File: config.mk
export PLATFORM = ihp-sg13g2
export DESIGN_NAME = pipe_hazard_sequencer
export DESIGN_NICKNAME = d
export VERILOG_FILES = /design/src/rtl/pipe_hazard_sequencer.sv
export SDC_FILE = /design/constraint.sdc
export NUM_CORES = 1
export LEC_CHECK = 0
export ABC_AREA = 1
export BUFFER_PORTS_ARGS = -buffer_cell sg13g2_buf_4
export CAP_MARGIN = 20
export CORE_UTILIZATION = 40
export DETAILED_ROUTE_END_ITERATION = 10
export HOLD_SLACK_MARGIN = 0.08
export MAX_ROUTING_LAYER = Metal4
export PLACE_DENSITY = 0.66
export SYNTH_ARGS = -nofsm -noshare
export SYNTH_HDL_FRONTEND = slang
export SYNTH_SLANG_ARGS = --single-unit
File: constraint.sdc
create_clock -name clk -period 1.45 [get_ports clk]
set_clock_uncertainty 0.05 [all_clocks]
set_input_delay 0.29 -clock clk [delete_from_list [all_inputs] [get_ports clk]]
set_output_delay 0.29 -clock clk [all_outputs]
set_load 0.005 [all_outputs]
File: src/rtl/pipe_hazard_sequencer.sv
// Pipeline hazard controller: forwarding selects, load-use bubbles, dmem wait freeze,
// and ecall/mret drain + redirect sequencing for the 5-stage core.
//
//   state            | meaning
//   ST_RUN           | normal issue; branch flush / load-use bubble handled in-cycle
//   ST_MEM_WAIT      | data access outstanding, front end and decode frozen
//   ST_TRAP_DRAIN    | flushing front end after ecall/mret seen in EX
//   ST_TRAP_REDIRECT | one-cycle PC redirect to trap vector or mepc
module pipe_hazard_sequencer #(
  parameter int unsigned DRAIN_CYCLES = 2,
  parameter int unsigned MEM_TIMEOUT  = 255,
  parameter int unsigned CNT_W        = 16
) (
  input  logic             clk,
  input  logic             rst,
  input  logic [4:0]       id_rs1,
  input  logic [4:0]       id_rs2,
  input  logic             id_use_rs1,
  input  logic             id_use_rs2,
  input  logic [4:0]       ex_wreg,
  input  logic             ex_regwrite,
  input  logic             ex_is_load,
  input  logic [4:0]       mem_wreg,
  input  logic             mem_regwrite,
  input  logic             ex_branch_taken,
  input  logic             ex_ecall,
  input  logic             ex_mret,
  input  logic             dmem_req,
  input  logic             dmem_ready,
  output logic             stall_if,
  output logic             flush_if,
  output logic             keep_id,
  output logic             nop_id,
  output logic [1:0]       fwd_rs1,
  output logic [1:0]       fwd_rs2,
  output logic             trap_redirect,
  output logic             trap_is_mret,
  output logic             mem_timeout_err,
  output logic [CNT_W-1:0] stall_cnt
);

  typedef enum logic [1:0] {
    ST_RUN,
    ST_MEM_WAIT,
    ST_TRAP_DRAIN,
    ST_TRAP_REDIRECT
  } state_t;

  localparam logic [3:0]  DRAIN_INIT = 4'(DRAIN_CYCLES - 1);
  localparam logic [15:0] WAIT_LIMIT = 16'(MEM_TIMEOUT);

  state_t           r_state, w_state_nxt;
  logic [3:0]       r_drain_cnt, w_drain_nxt;
  logic [15:0]      r_wait_cnt, w_wait_nxt;
  logic             r_is_mret, w_is_mret_nxt;
  logic             r_err, w_err_nxt;
  logic [CNT_W-1:0] r_stall_cnt;

  logic       w_stall, w_flush, w_keep, w_nop, w_redir;
  logic [1:0] w_fwd_rs1, w_fwd_rs2;
  logic       w_load_use, w_mem_stall;

  always_comb begin
    w_fwd_rs1 = 2'b00;
    if (id_use_rs1 && id_rs1 != 5'd0) begin
      if (ex_regwrite && !ex_is_load && ex_wreg == id_rs1)
        w_fwd_rs1 = 2'b01;
      else if (mem_regwrite && mem_wreg == id_rs1)
        w_fwd_rs1 = 2'b10;
    end
  end

  always_comb begin
    w_fwd_rs2 = 2'b00;
    if (id_use_rs2 && id_rs2 != 5'd0) begin
      if (ex_regwrite && !ex_is_load && ex_wreg == id_rs2)
        w_fwd_rs2 = 2'b01;
      else if (mem_regwrite && mem_wreg == id_rs2)
        w_fwd_rs2 = 2'b10;
    end
  end

  assign w_load_use = ex_is_load && ex_regwrite && (ex_wreg != 5'd0) &&
                      ((id_use_rs1 && ex_wreg == id_rs1) ||
                       (id_use_rs2 && ex_wreg == id_rs2));
  assign w_mem_stall = dmem_req && !dmem_ready;

  always_comb begin
    w_state_nxt   = r_state;
    w_drain_nxt   = r_drain_cnt;
    w_wait_nxt    = r_wait_cnt;
    w_is_mret_nxt = r_is_mret;
    w_err_nxt     = r_err;
    w_stall       = 1'b0;
    w_flush       = 1'b0;
    w_keep        = 1'b0;
    w_nop         = 1'b0;
    w_redir       = 1'b0;
    case (r_state)
      ST_RUN: begin
        if (w_mem_stall) begin
          w_stall     = 1'b1;
          w_keep      = 1'b1;
          w_wait_nxt  = 16'd1;
          w_state_nxt = ST_MEM_WAIT;
        end else if (ex_ecall || ex_mret) begin
          w_stall       = 1'b1;
          w_flush       = 1'b1;
          w_nop         = 1'b1;
          w_is_mret_nxt = ex_mret;
          w_drain_nxt   = DRAIN_INIT;
          w_state_nxt   = (DRAIN_CYCLES == 1) ? ST_TRAP_REDIRECT : ST_TRAP_DRAIN;
        end else if (ex_branch_taken) begin
          // the taken branch squashes the ID instruction, so any load-use on it is moot
          w_flush = 1'b1;
          w_nop   = 1'b1;
        end else if (w_load_use) begin
          w_stall = 1'b1;
          w_nop   = 1'b1;
        end
      end
      ST_MEM_WAIT: begin
        if (dmem_ready) begin
          w_state_nxt = ST_RUN;
        end else begin
          w_stall = 1'b1;
          w_keep  = 1'b1;
          if (r_wait_cnt >= WAIT_LIMIT) begin
            w_err_nxt   = 1'b1;
            w_state_nxt = ST_RUN;
          end else begin
            w_wait_nxt = r_wait_cnt + 16'd1;
          end
        end
      end
      ST_TRAP_DRAIN: begin
        w_stall = 1'b1;
        w_flush = 1'b1;
        w_nop   = 1'b1;
        // an outstanding data access stretches the drain instead of freezing it
        if (!w_mem_stall) begin
          if (r_drain_cnt <= 4'd1) begin
            w_drain_nxt = 4'd0;
            w_state_nxt = ST_TRAP_REDIRECT;
          end else begin
            w_drain_nxt = r_drain_cnt - 4'd1;
          end
        end
      end
      ST_TRAP_REDIRECT: begin
        w_redir     = 1'b1;
        w_flush     = 1'b1;
        w_nop       = 1'b1;
        w_state_nxt = ST_RUN;
      end
      default: w_state_nxt = ST_RUN;
    endcase
  end

  always_ff @(posedge clk or negedge rst) begin
    if (!rst) begin
      r_state     <= ST_RUN;
      r_drain_cnt <= 4'd0;
      r_wait_cnt  <= 16'd0;
      r_is_mret   <= 1'b0;
      r_err       <= 1'b0;
      r_stall_cnt <= '0;
    end else begin
      r_state     <= w_state_nxt;
      r_drain_cnt <= w_drain_nxt;
      r_wait_cnt  <= w_wait_nxt;
      r_is_mret   <= w_is_mret_nxt;
      r_err       <= w_err_nxt;
      if (w_stall && r_stall_cnt != {CNT_W{1'b1}})
        r_stall_cnt <= r_stall_cnt + 1'b1;
    end
  end

  // controls are forced quiet while reset is held, whatever the inputs do
  assign stall_if        = rst & w_stall;
  assign flush_if        = rst & w_flush;
  assign keep_id         = rst & w_keep;
  assign nop_id          = rst & w_nop;
  assign trap_redirect   = rst & w_redir;
  assign fwd_rs1         = rst ? w_fwd_rs1 : 2'b00;
  assign fwd_rs2         = rst ? w_fwd_rs2 : 2'b00;
  assign trap_is_mret    = r_is_mret;
  assign mem_timeout_err = r_err;
  assign stall_cnt       = r_stall_cnt;

endmodule

==> summary.md, run 1 <==
| Metric | Value |
|---|---|
| Outcome | finished, violations left |
| Failing checks | negative setup slack |
| Hold buffers post-CTS | 0 |
| Worst hold path class | primary input to flip-flop |
| Starting DRT DRC Count | 128 |
| Endpoints failing setup | 15 |
| Critical Path Max Stage Delay | 190 ps |
| Pre-CTS setup slack | -94.7 ps |
| Fin util | 0.576 |
| Initial core utilization | 0.411 |
| Global-route usage over all layers | 0.0916 |
| Crit-path most repeated cell | nand2_2 |
| Most common cell after layout, fill and taps aside | buf_1 |
| Seq pwr share | 0.506 |
| Die Area | 19400 sq um |
| Drc violations | 0 |
| ANT nets after route | 0 |
| Seq/Total Area, Yosys | 0.450 |
| Non-Filler Instances | 442 |
| Sw power | 1.00 mW |
| Syn Nets | 338 |
| Post-route cell area | 6100 sq um |
| Setup ws final | -122 ps |
| Mapped Cells | 306 |
| Largest net degree at the start of global routing | 9 |
| WL final | 8960 um |
| CTS tree | built |
| Distinct cells, synth | 22 |
| Final critical-path share of the clock period | 1.08 |
| Port Buf Inserts | 58 |
| Crit Path Class | flip-flop to flip-flop |
| Pwr Total | 3.79 mW |
| Hold Path Depth | 3 |
| Die H | 139 um |
| Worst Setup End Kind | flip-flop |
| Power Dens Cells | 622 nW/um^2 |
| CP Cell Sequence | nand2_2 -> nor3_2 -> nand4_1 -> nor3_2 -> nand3_1 -> nor3_2 -> nand3_1 -> nand2_2 -> buf_8 -> nand2_2 -> nand2_2 |
| Antenna violations before repair | 0 |
| Maximum clock rate | 636 MHz |
| # clock sinks | 40 |
| RSZ-0062 raised after global routing | yes |
| Mean area per synthesized cell | 14.2 sq um |
| Drt first pass iters | 4 |
| Clock share of power | 0.142 |
| Startpoint types | flip-flop |
| # nets final | 469 |
| Leakage | 319 nW |
| Data required, critical path | 1500 ps |
| Cell Rows | 27 |
| Clock-pin slew on the worst setup and hold paths | 40 ps |
| CTS H-Tree Depth | 3 |
| Slew HR | 0.906 |
| Placer Congestion | 0.686 |
| Max cap viols | 0 |
| Tapcell Cnt | 0 |
| Setup TNS | -1540 ps |
| Num ports | 59 |
| Longest Clk Path Bufs | 2 |
| Crit path time final | 1570 ps |
| Ys Warns | 1 |
| Critical path fanouts, max | 6 |
| Flops & latches, synth | 40 |
| Synthesized cell area | 4350 sq um |
| Combinational power share | 0.352 |
| First-pass GRT wire length | 14700 um |
| Worst R2R Path Depth | 11 |
| Diodes inserted | 0 |
| Synth-to-layout area growth | 40.1% |
| Dpl cells | 417 |
| Die width | 139 um |
| Fin. Hold Viols | 0 |
| Share of cells above drive strength 1 | 0.276 |
| VDD IR max | 9.85 mV |
| Internal Pwr Total | 2.79 mW |
| DP HPWL | 7120 um |
| Dpl cell area | 5600 sq um |
| Slew @ Worst Pin | 235 ps |
| Clock root buffer | buf_4 |
| Vias | 2289 |
| Max Slew Vio Count | 0 |
| Core area | 10600 sq um |
| Worst hold slack | 213 ps |
| Worst skew pair latency | 220 ps |
| Vias in the first global route | 2429 |
| Max-fanout violation count | 0 |
| Most frequent cells in the layout | buf_1, buf_4, inv_1 |
| Wire per inst | 20.3 um |
| Grt total ovfl | 0 |
| CTS Buf Count | 9 |
| CP Data Arrival Time | 1630 ps |
| CP max stage cell | dfrbpq_2 |
| Vias per std cell | 5.18 |
| Net Sw Frac | 0.264 |
==> worst paths after layout <==
path / startpoint / end / slack (ps)
min in group asynchronous: rst / r_wait_cnt[0]$_DFFE_PN0P_ / 220
setup reg to reg: stall_cnt[1]$_DFFE_PN0P_ / stall_cnt[7]$_DFFE_PN0P_ / -120
setup / recovery: stall_cnt[1]$_DFFE_PN0P_ / stall_cnt[7]$_DFFE_PN0P_ / -120
max in group asynchronous: rst / r_wait_cnt[12]$_DFFE_PN0P_ / 500
hold / removal: ex_mret / trap_is_mret$_DFFE_PN0P_ / 210
hold reg to reg: r_wait_cnt[15]$_DFFE_PN0P_ / r_wait_cnt[15]$_DFFE_PN0P_ / 230
==> area by class of cell <==
class / instances / area, sq um
fillers: 588 / 4490
multi-input cells: 216 / 2190
flip-flops and latches: 40 / 1970
repair buffers: 125 / 1510
inverters: 45 / 249
clock buffers: 16 / 181
==> critical path: cells and delay by family, from the launching register on <==
family | cells | cell delay [ps]
and+or+nand+nor | 10 | 1090
DFF | 1 | 190
buffers and inverters | 1 | 110
==> routing by layer <==
| layer | vias up | routed length (um) | global-route usage |
|---|---|---|---|
| Metal1 | 1276 | - | - |
| Metal2 | 981 | 5020 | 0.172 |
| Metal3 | 32 | 3780 | 0.100 |
| Metal4 | 0 | 160 | 0.000240 |
| Metal5 | - | 0 | - |
==> timing repair <==
| item | in CTS | in global routing |
|---|---|---|
| pin swaps | 10 | 8 |
| resized for setup | 18 | 24 |
| setup buffers | 10 | 3 |
| endpoints found under the setup margin | 15 | 22 |
| endpoints found under the hold margin | 0 | 0 |
==> power groups by stage <==
stage	sequential [mW]	clock (mW)	combinational (mW)
finish	1.92	0.540	1.33
floorplan	1.95	0	0.589
detailed placement	1.93	0	1.15
global placement	1.92	0	1.13
CTS	1.91	0.555	1.25
global route	1.94	0.606	1.48
==> sequential cells by signal, summed over array words and instances (netlist names) <==
register	cells
r_drain_cnt	4
stall_cnt	16
trap_is_mret	1
r_wait_cnt	16
r_state	2
mem_timeout_err	1
==> cell usage after synthesis <==
library cell / count / share of area
nor2_1: 42 / 0.070
o21ai_1: 7 / 0.015
nor3_2: 3 / 0.011
and4_1: 1 / 0.0033
and2_1: 2 / 0.0042
nor2b_1: 6 / 0.013
a21o_1: 3 / 0.0088
nand3_1: 24 / 0.050
inv_1: 45 / 0.056
buf_4: 2 / 0.0067
nor3_1: 12 / 0.025
a21oi_1: 15 / 0.031
nand2b_1: 3 / 0.0063
xor2_1: 13 / 0.043
buf_8: 1 / 0.0054
nand4_1: 7 / 0.018
buf_1: 2 / 0.0033
nand2_1: 39 / 0.065
xnor2_1: 21 / 0.070
nor4_1: 5 / 0.013
nand2_2: 13 / 0.033
dfrbpq_1: 40 / 0.45
==> cell families after synthesis <==
family | after synthesis | share of synthesized area
AO/OA/AOI/OAI | 25 | 0.0546
XOR/XNOR | 34 | 0.113
flip-flops | 40 | 0.450
AND/OR/NAND/NOR | 157 | 0.310
buffers and inverters | 50 | 0.0717
No activity file was read; power rests on OpenSTA's default activity.
==> run 2: changes to the inputs <==
Settings changed: CORE_UTILIZATION 40 to 50, CTS_BUF_LIST set to sg13g2_buf_8, PLACE_DENSITY 0.66 to 0.8, SKIP_CTS_REPAIR_TIMING set to 1.
==> summary.md, run 2 (synthesized netlist as in run 1, its figures left out) <==
| Metric | Value |
|---|---|
| Drt first pass iters | 4 |
| Die width | 128 um |
| Setup ws final | -163 ps |
| CP Data Arrival Time | 1270 ps |
| Clock-pin slew on the worst setup and hold paths | 30 ps |
| Die Area | 16500 sq um |
| ANT nets after route | 0 |
| Diodes inserted | 0 |
| Port Buf Inserts | 58 |
| VDD IR max | 7.17 mV |
| First-pass GRT wire length | 14500 um |
| Routed wl Metal4 | 384 um |
| Setup TNS | -1570 ps |
| Crit-path most repeated cell | nand2_2 |
| CTS H-Tree Depth | 3 |
| Worst R2R Path Depth | 13 |
| Slew @ Worst Pin | 217 ps |
| Hold Startpoint | r_wait_cnt[15]$_DFFE_PN0P_ |
| Synth-to-layout area growth | 41.2% |
| Max cap viols | 0 |
| GR Layer Usage Metal2 | 0.217 |
| Metal4 Track Usage GR | 0.00116 |
| Max Slew Vio Count | 0 |
| Most frequent cells in the layout | buf_4, buf_1, inv_1 |
| Slew HR | 0.914 |
| Vias per std cell | 5.42 |
| Cell Rows | 24 |
| CTS tree | built |
| Tapcell Cnt | 0 |
| Fin. Hold Viols | 0 |
| Power Dens Cells | 648 nW/um^2 |
| Outcome | finished, violations left |
| Worst Setup End Kind | output pin |
| Data required, critical path | 1110 ps |
| Post-route cell area | 6150 sq um |
| Worst hold path class | flip-flop to flip-flop |
| Flop-to-flop setup slack | -120 ps |
| Leakage | 194 nW |
| Antenna violations before repair | 0 |
| CP Cell Sequence | buf_4 -> xnor2_1 -> nand2_1 -> nor2_2 -> nand3_1 -> nand2_2 -> nand3_1 -> nand2_1 -> nand2_2 -> nand2_2 -> inv_2 -> nor2_2 -> buf_8 |
| Placer Congestion | 0.702 |
| Metal3 Use GR | 0.114 |
| Worst flop-to-flop path startpoint | stall_cnt[1]$_DFFE_PN0P_ |
| Longest Clk Path Bufs | 2 |
| CP max stage cell | nand3_1 |
| CTS Buf Count | 9 |
| Dpl cell area | 5620 sq um |
| Delay-heaviest family, CP | simple AND/OR/NAND/NOR gates |
| Crit Path Class | primary input to output pin |
| Wire per inst | 21.7 um |
| Metal2 WL | 5440 um |
| DP HPWL | 7530 um |
| Crit path time final | 1610 ps |
| Starting DRT DRC Count | 202 |
| Maximum clock rate | 620 MHz |
| Clock root buffer | buf_8 |
| Vias in the first global route | 2358 |
| Hold Path Depth | 2 |
| Worst r2r dst | stall_cnt[12]$_DFFE_PN0P_ |
| Pre-CTS setup slack | -153 ps |
| Final critical-path share of the clock period | 1.11 |
| Metal3 WL | 3690 um |
| Critical path fanouts, max | 2 |
| Num ports | 59 |
| Share of cells above drive strength 1 | 0.295 |
| # nets final | 465 |
| Startpoint types | primary input |
| Initial core utilization | 0.518 |
| Global-route usage over all layers | 0.111 |
| Die H | 128 um |
| Max-fanout violation count | 0 |
| Largest net degree at the start of global routing | 9 |
| Failing checks | negative setup slack |
| Grt total ovfl | 0 |
| # clock sinks | 40 |
| WL final | 9510 um |
| Vias | 2374 |
| Worst path buffer plus inverter count | 3 |
| Core area | 8400 sq um |
| Worst skew pair latency | 170 ps |
| Endpoints failing setup | 17 |
| Drc violations | 0 |
| RSZ-0062 raised after global routing | yes |
| Critical Path Max Stage Delay | 140 ps |
| Worst Hold Path EP | r_wait_cnt[15]$_DFFE_PN0P_ |
| Layer with the highest usage | Metal2 |
-- run 2: area by class of cell --
| class | count | area (sq um) |
|---|---|---|
| fillers | 374 | 2260 |
| multi-input cells | 216 | 2200 |
| flip-flops and latches | 40 | 1970 |
| repair buffers | 121 | 1480 |
| inverters | 45 | 250 |
| clock buffers | 9 | 212 |
| clock inverters | 7 | 38.1 |
-- run 2: worst max path at each step --
stage | slack [ps] | endpoint | cells past startpoint | start
floorplan | -110 | stall_cnt[4]$_DFFE_PN0P_ | 12 | stall_cnt[0]$_DFFE_PN0P_
CTS | -160 | stall_if | 13 | ex_wreg[0]
detailed placement | -150 | stall_if | 13 | ex_wreg[0]
finish | -160 | stall_if | 13 | id_rs2[0]
global placement | -60 | stall_cnt[2]$_DFFE_PN0P_ | 12 | stall_cnt[1]$_DFFE_PN0P_
global route | -260 | stall_if | 13 | id_rs2[0]
-- run 2: where the power goes --
group          switching [mW]  internal (mW)  total, mW
Combinational           0.656          0.636       1.29
Sequential             0.0894           1.84       1.92
Clock                   0.297          0.470      0.767
Total                    1.04           2.94       3.98
-- run 2: routing by layer --
metal / up-vias / share of wire
Metal1: 1268 / -
Metal2: 1042 / 0.57
Metal3: 64 / 0.39
Metal4: 0 / 0.040
Metal5: - / 0
-- run 2: per-stage QoR --
step | total power [mW] | utilization | hold WS [ps] | cells
floorplan | 2.54 | - | 204 | 306
global placement | 3.04 | 0.669 | 216 | 419
detailed placement | 3.09 | 0.669 | 219 | 419
CTS | 3.86 | 0.698 | 228 | 435
global route | 4.19 | 0.731 | 235 | 438
finish | 3.98 | 0.731 | 224 | 438
-- run 2: worst min-delay path, stage by stage, from the launching register on --
cell and delay, ps:
dfrbpq_1 170, inv_1 40, nor2_1 30
==> run 3: changes to the inputs <==
Settings changed: PLACE_DENSITY 0.8 to 0.74, TNS_END_PERCENT set to 30.
==> summary.md, run 3 (synthesized netlist as in run 1, its figures left out) <==
| Metric | Value |
|---|---|
| Tapcell Cnt | 0 |
| CTS Buf Count | 9 |
| Longest Clk Path Bufs | 2 |
| Endpoints failing setup | 15 |
| Worst R2R Path Depth | 12 |
| Largest net degree at the start of global routing | 9 |
| Outcome | finished, violations left |
| Most frequent cells in the layout | buf_4, buf_1, inv_1 |
| WL final | 8980 um |
| Core area | 8400 sq um |
| Wire per inst | 20.5 um |
| Leakage | 189 nW |
| DP HPWL | 7450 um |
| Port Buf Inserts | 58 |
| Crit Path Class | flip-flop to flip-flop |
| Cell Rows | 24 |
| Vias | 2296 |
| Data required, critical path | 1450 ps |
| Flop-to-flop setup slack | -60 ps |
| Final critical-path share of the clock period | 1.04 |
| Drt first pass iters | 4 |
| Worst r2r dst | stall_cnt[2]$_DFFE_PN0P_ |
| Worst hold path class | flip-flop to flip-flop |
| Crit path time final | 1510 ps |
| Post-route cell area | 5980 sq um |
| Num ports | 59 |
| ANT nets after route | 0 |
| Starting DRT DRC Count | 123 |
| Max-fanout violation count | 0 |
| RSZ-0062 raised after global routing | yes |
| Max Slew Vio Count | 0 |
| Grt total ovfl | 0 |
| CP Data Arrival Time | 1520 ps |
| First-pass GRT wire length | 14400 um |
| Pre-CTS setup slack | -57.5 ps |
| Clock root buffer | buf_8 |
| Pwr Total | 3.86 mW |
| Critical path capture point | stall_cnt[2]$_DFFE_PN0P_ |
| Startpoint types | flip-flop |
| VDD IR max | 6.48 mV |
| Fin util | 0.712 |
| Global-route usage over all layers | 0.110 |
| Antenna violations before repair | 0 |
| Combinational power share | 0.304 |
| Setup TNS | -712 ps |
| # nets final | 466 |
| Die width | 128 um |
| Internal Pwr Total | 2.87 mW |
| # clock sinks | 40 |
| Placer Congestion | 0.644 |
| Slew HR | 0.914 |
| Dpl cell area | 5650 sq um |
| Worst Setup End Kind | flip-flop |
| Worst flop-to-flop path startpoint | stall_cnt[1]$_DFFE_PN0P_ |
| Sw power | 985 uW |
| Setup ws final | -64.6 ps |
| Initial core utilization | 0.518 |
| Clock-pin slew on the worst setup and hold paths | 30 ps |
| Diodes inserted | 0 |
| Most common cell after layout, fill and taps aside | buf_4 |
| Clock share of power | 0.198 |
| Failing checks | negative setup slack |
| CTS H-Tree Depth | 3 |
| Drc violations | 0 |
| Die H | 128 um |
| Net Sw Frac | 0.255 |
| Seq pwr share | 0.497 |
| CTS tree | built |
| Max cap viols | 0 |
| Crit path launch | stall_cnt[1]$_DFFE_PN0P_ |
| Fillers | 427 |
| Fin. Hold Viols | 0 |
| Share of cells above drive strength 1 | 0.253 |
| Maximum clock rate | 660 MHz |
| Synth-to-layout area growth | 37.5% |
| Vias per std cell | 5.23 |
| Power Dens Cells | 645 nW/um^2 |
| Critical path fanouts, max | 7 |
| Worst skew pair latency | 170 ps |
| Die Area | 16500 sq um |
| Vias in the first global route | 2388 |
| Slew @ Worst Pin | 215 ps |
run 3: cell types whose count changed in the layout (fill, tap and decap cells not counted), moves of 4 or more:
cell,delta
buf_4,+9
buf_8,-5
nand2_1,+16
nand2_2,-16
nor2_1,+4
nor2_2,-4
run 3: power groups by stage:
stage          clock network [mW]  registers (mW)  logic (mW)
2_1_floorplan                   0            1.95       0.588
3_3_place_gp                    0            1.92        1.12
3_5_place_dp                    0            1.93        1.15
4_1_cts                     0.780            1.92        1.17
5_1_grt                     0.824            1.94        1.32
6_report                    0.765            1.92        1.17
run 3: critical path, stage by stage, from the launching register on:
cell,delay [ps]
dfrbpq_2,190
nand2_2,60
nor3_2,90
nand4_1,100
buf_2,100
nor3_2,90
nand3_1,130
nor3_2,100
nand3_1,180
buf_4,140
buf_8,80
nand3_1,40
nand2_1,60
run 3: layout make-up:
cell class / count / area (sq um) / area share
multi-input cells: 216 / 2120 / 0.354
clock inverters: 7 / 38.1 / 0.00637
clock buffers: 9 / 212 / 0.0355
repair buffers: 122 / 1400 / 0.233
flip-flops and latches: 40 / 1970 / 0.329
inverters: 45 / 250 / 0.0418
run 3: worst min-delay path by stage:
stage	cells past startpoint	to	startpoint	slack, ps
4_1_cts	2	r_wait_cnt[14]$_DFFE_PN0P_	r_wait_cnt[14]$_DFFE_PN0P_	230
3_3_place_gp	2	r_wait_cnt[12]$_DFFE_PN0P_	r_wait_cnt[12]$_DFFE_PN0P_	220
5_1_grt	2	r_wait_cnt[15]$_DFFE_PN0P_	r_wait_cnt[15]$_DFFE_PN0P_	240
6_report	2	r_wait_cnt[14]$_DFFE_PN0P_	r_wait_cnt[14]$_DFFE_PN0P_	220
2_1_floorplan	2	r_wait_cnt[12]$_DFFE_PN0P_	r_wait_cnt[12]$_DFFE_PN0P_	200
3_5_place_dp	2	r_wait_cnt[15]$_DFFE_PN0P_	r_wait_cnt[15]$_DFFE_PN0P_	220
run 3: metrics by stage:
stage | hold WS (ps) | instances
finish | 224 | 439
global route | 239 | 439
CTS | 226 | 436
detailed placement | 217 | 420
global placement | 216 | 420
floorplan | 204 | 306
run 3: per-layer routing:
metal	vias to the layer above	global-route usage	wire, um
Metal5	-	-	0
Metal4	0	0	259
Metal3	32	0.118	3740
Metal2	992	0.211	4990
Metal1	1272	-	-
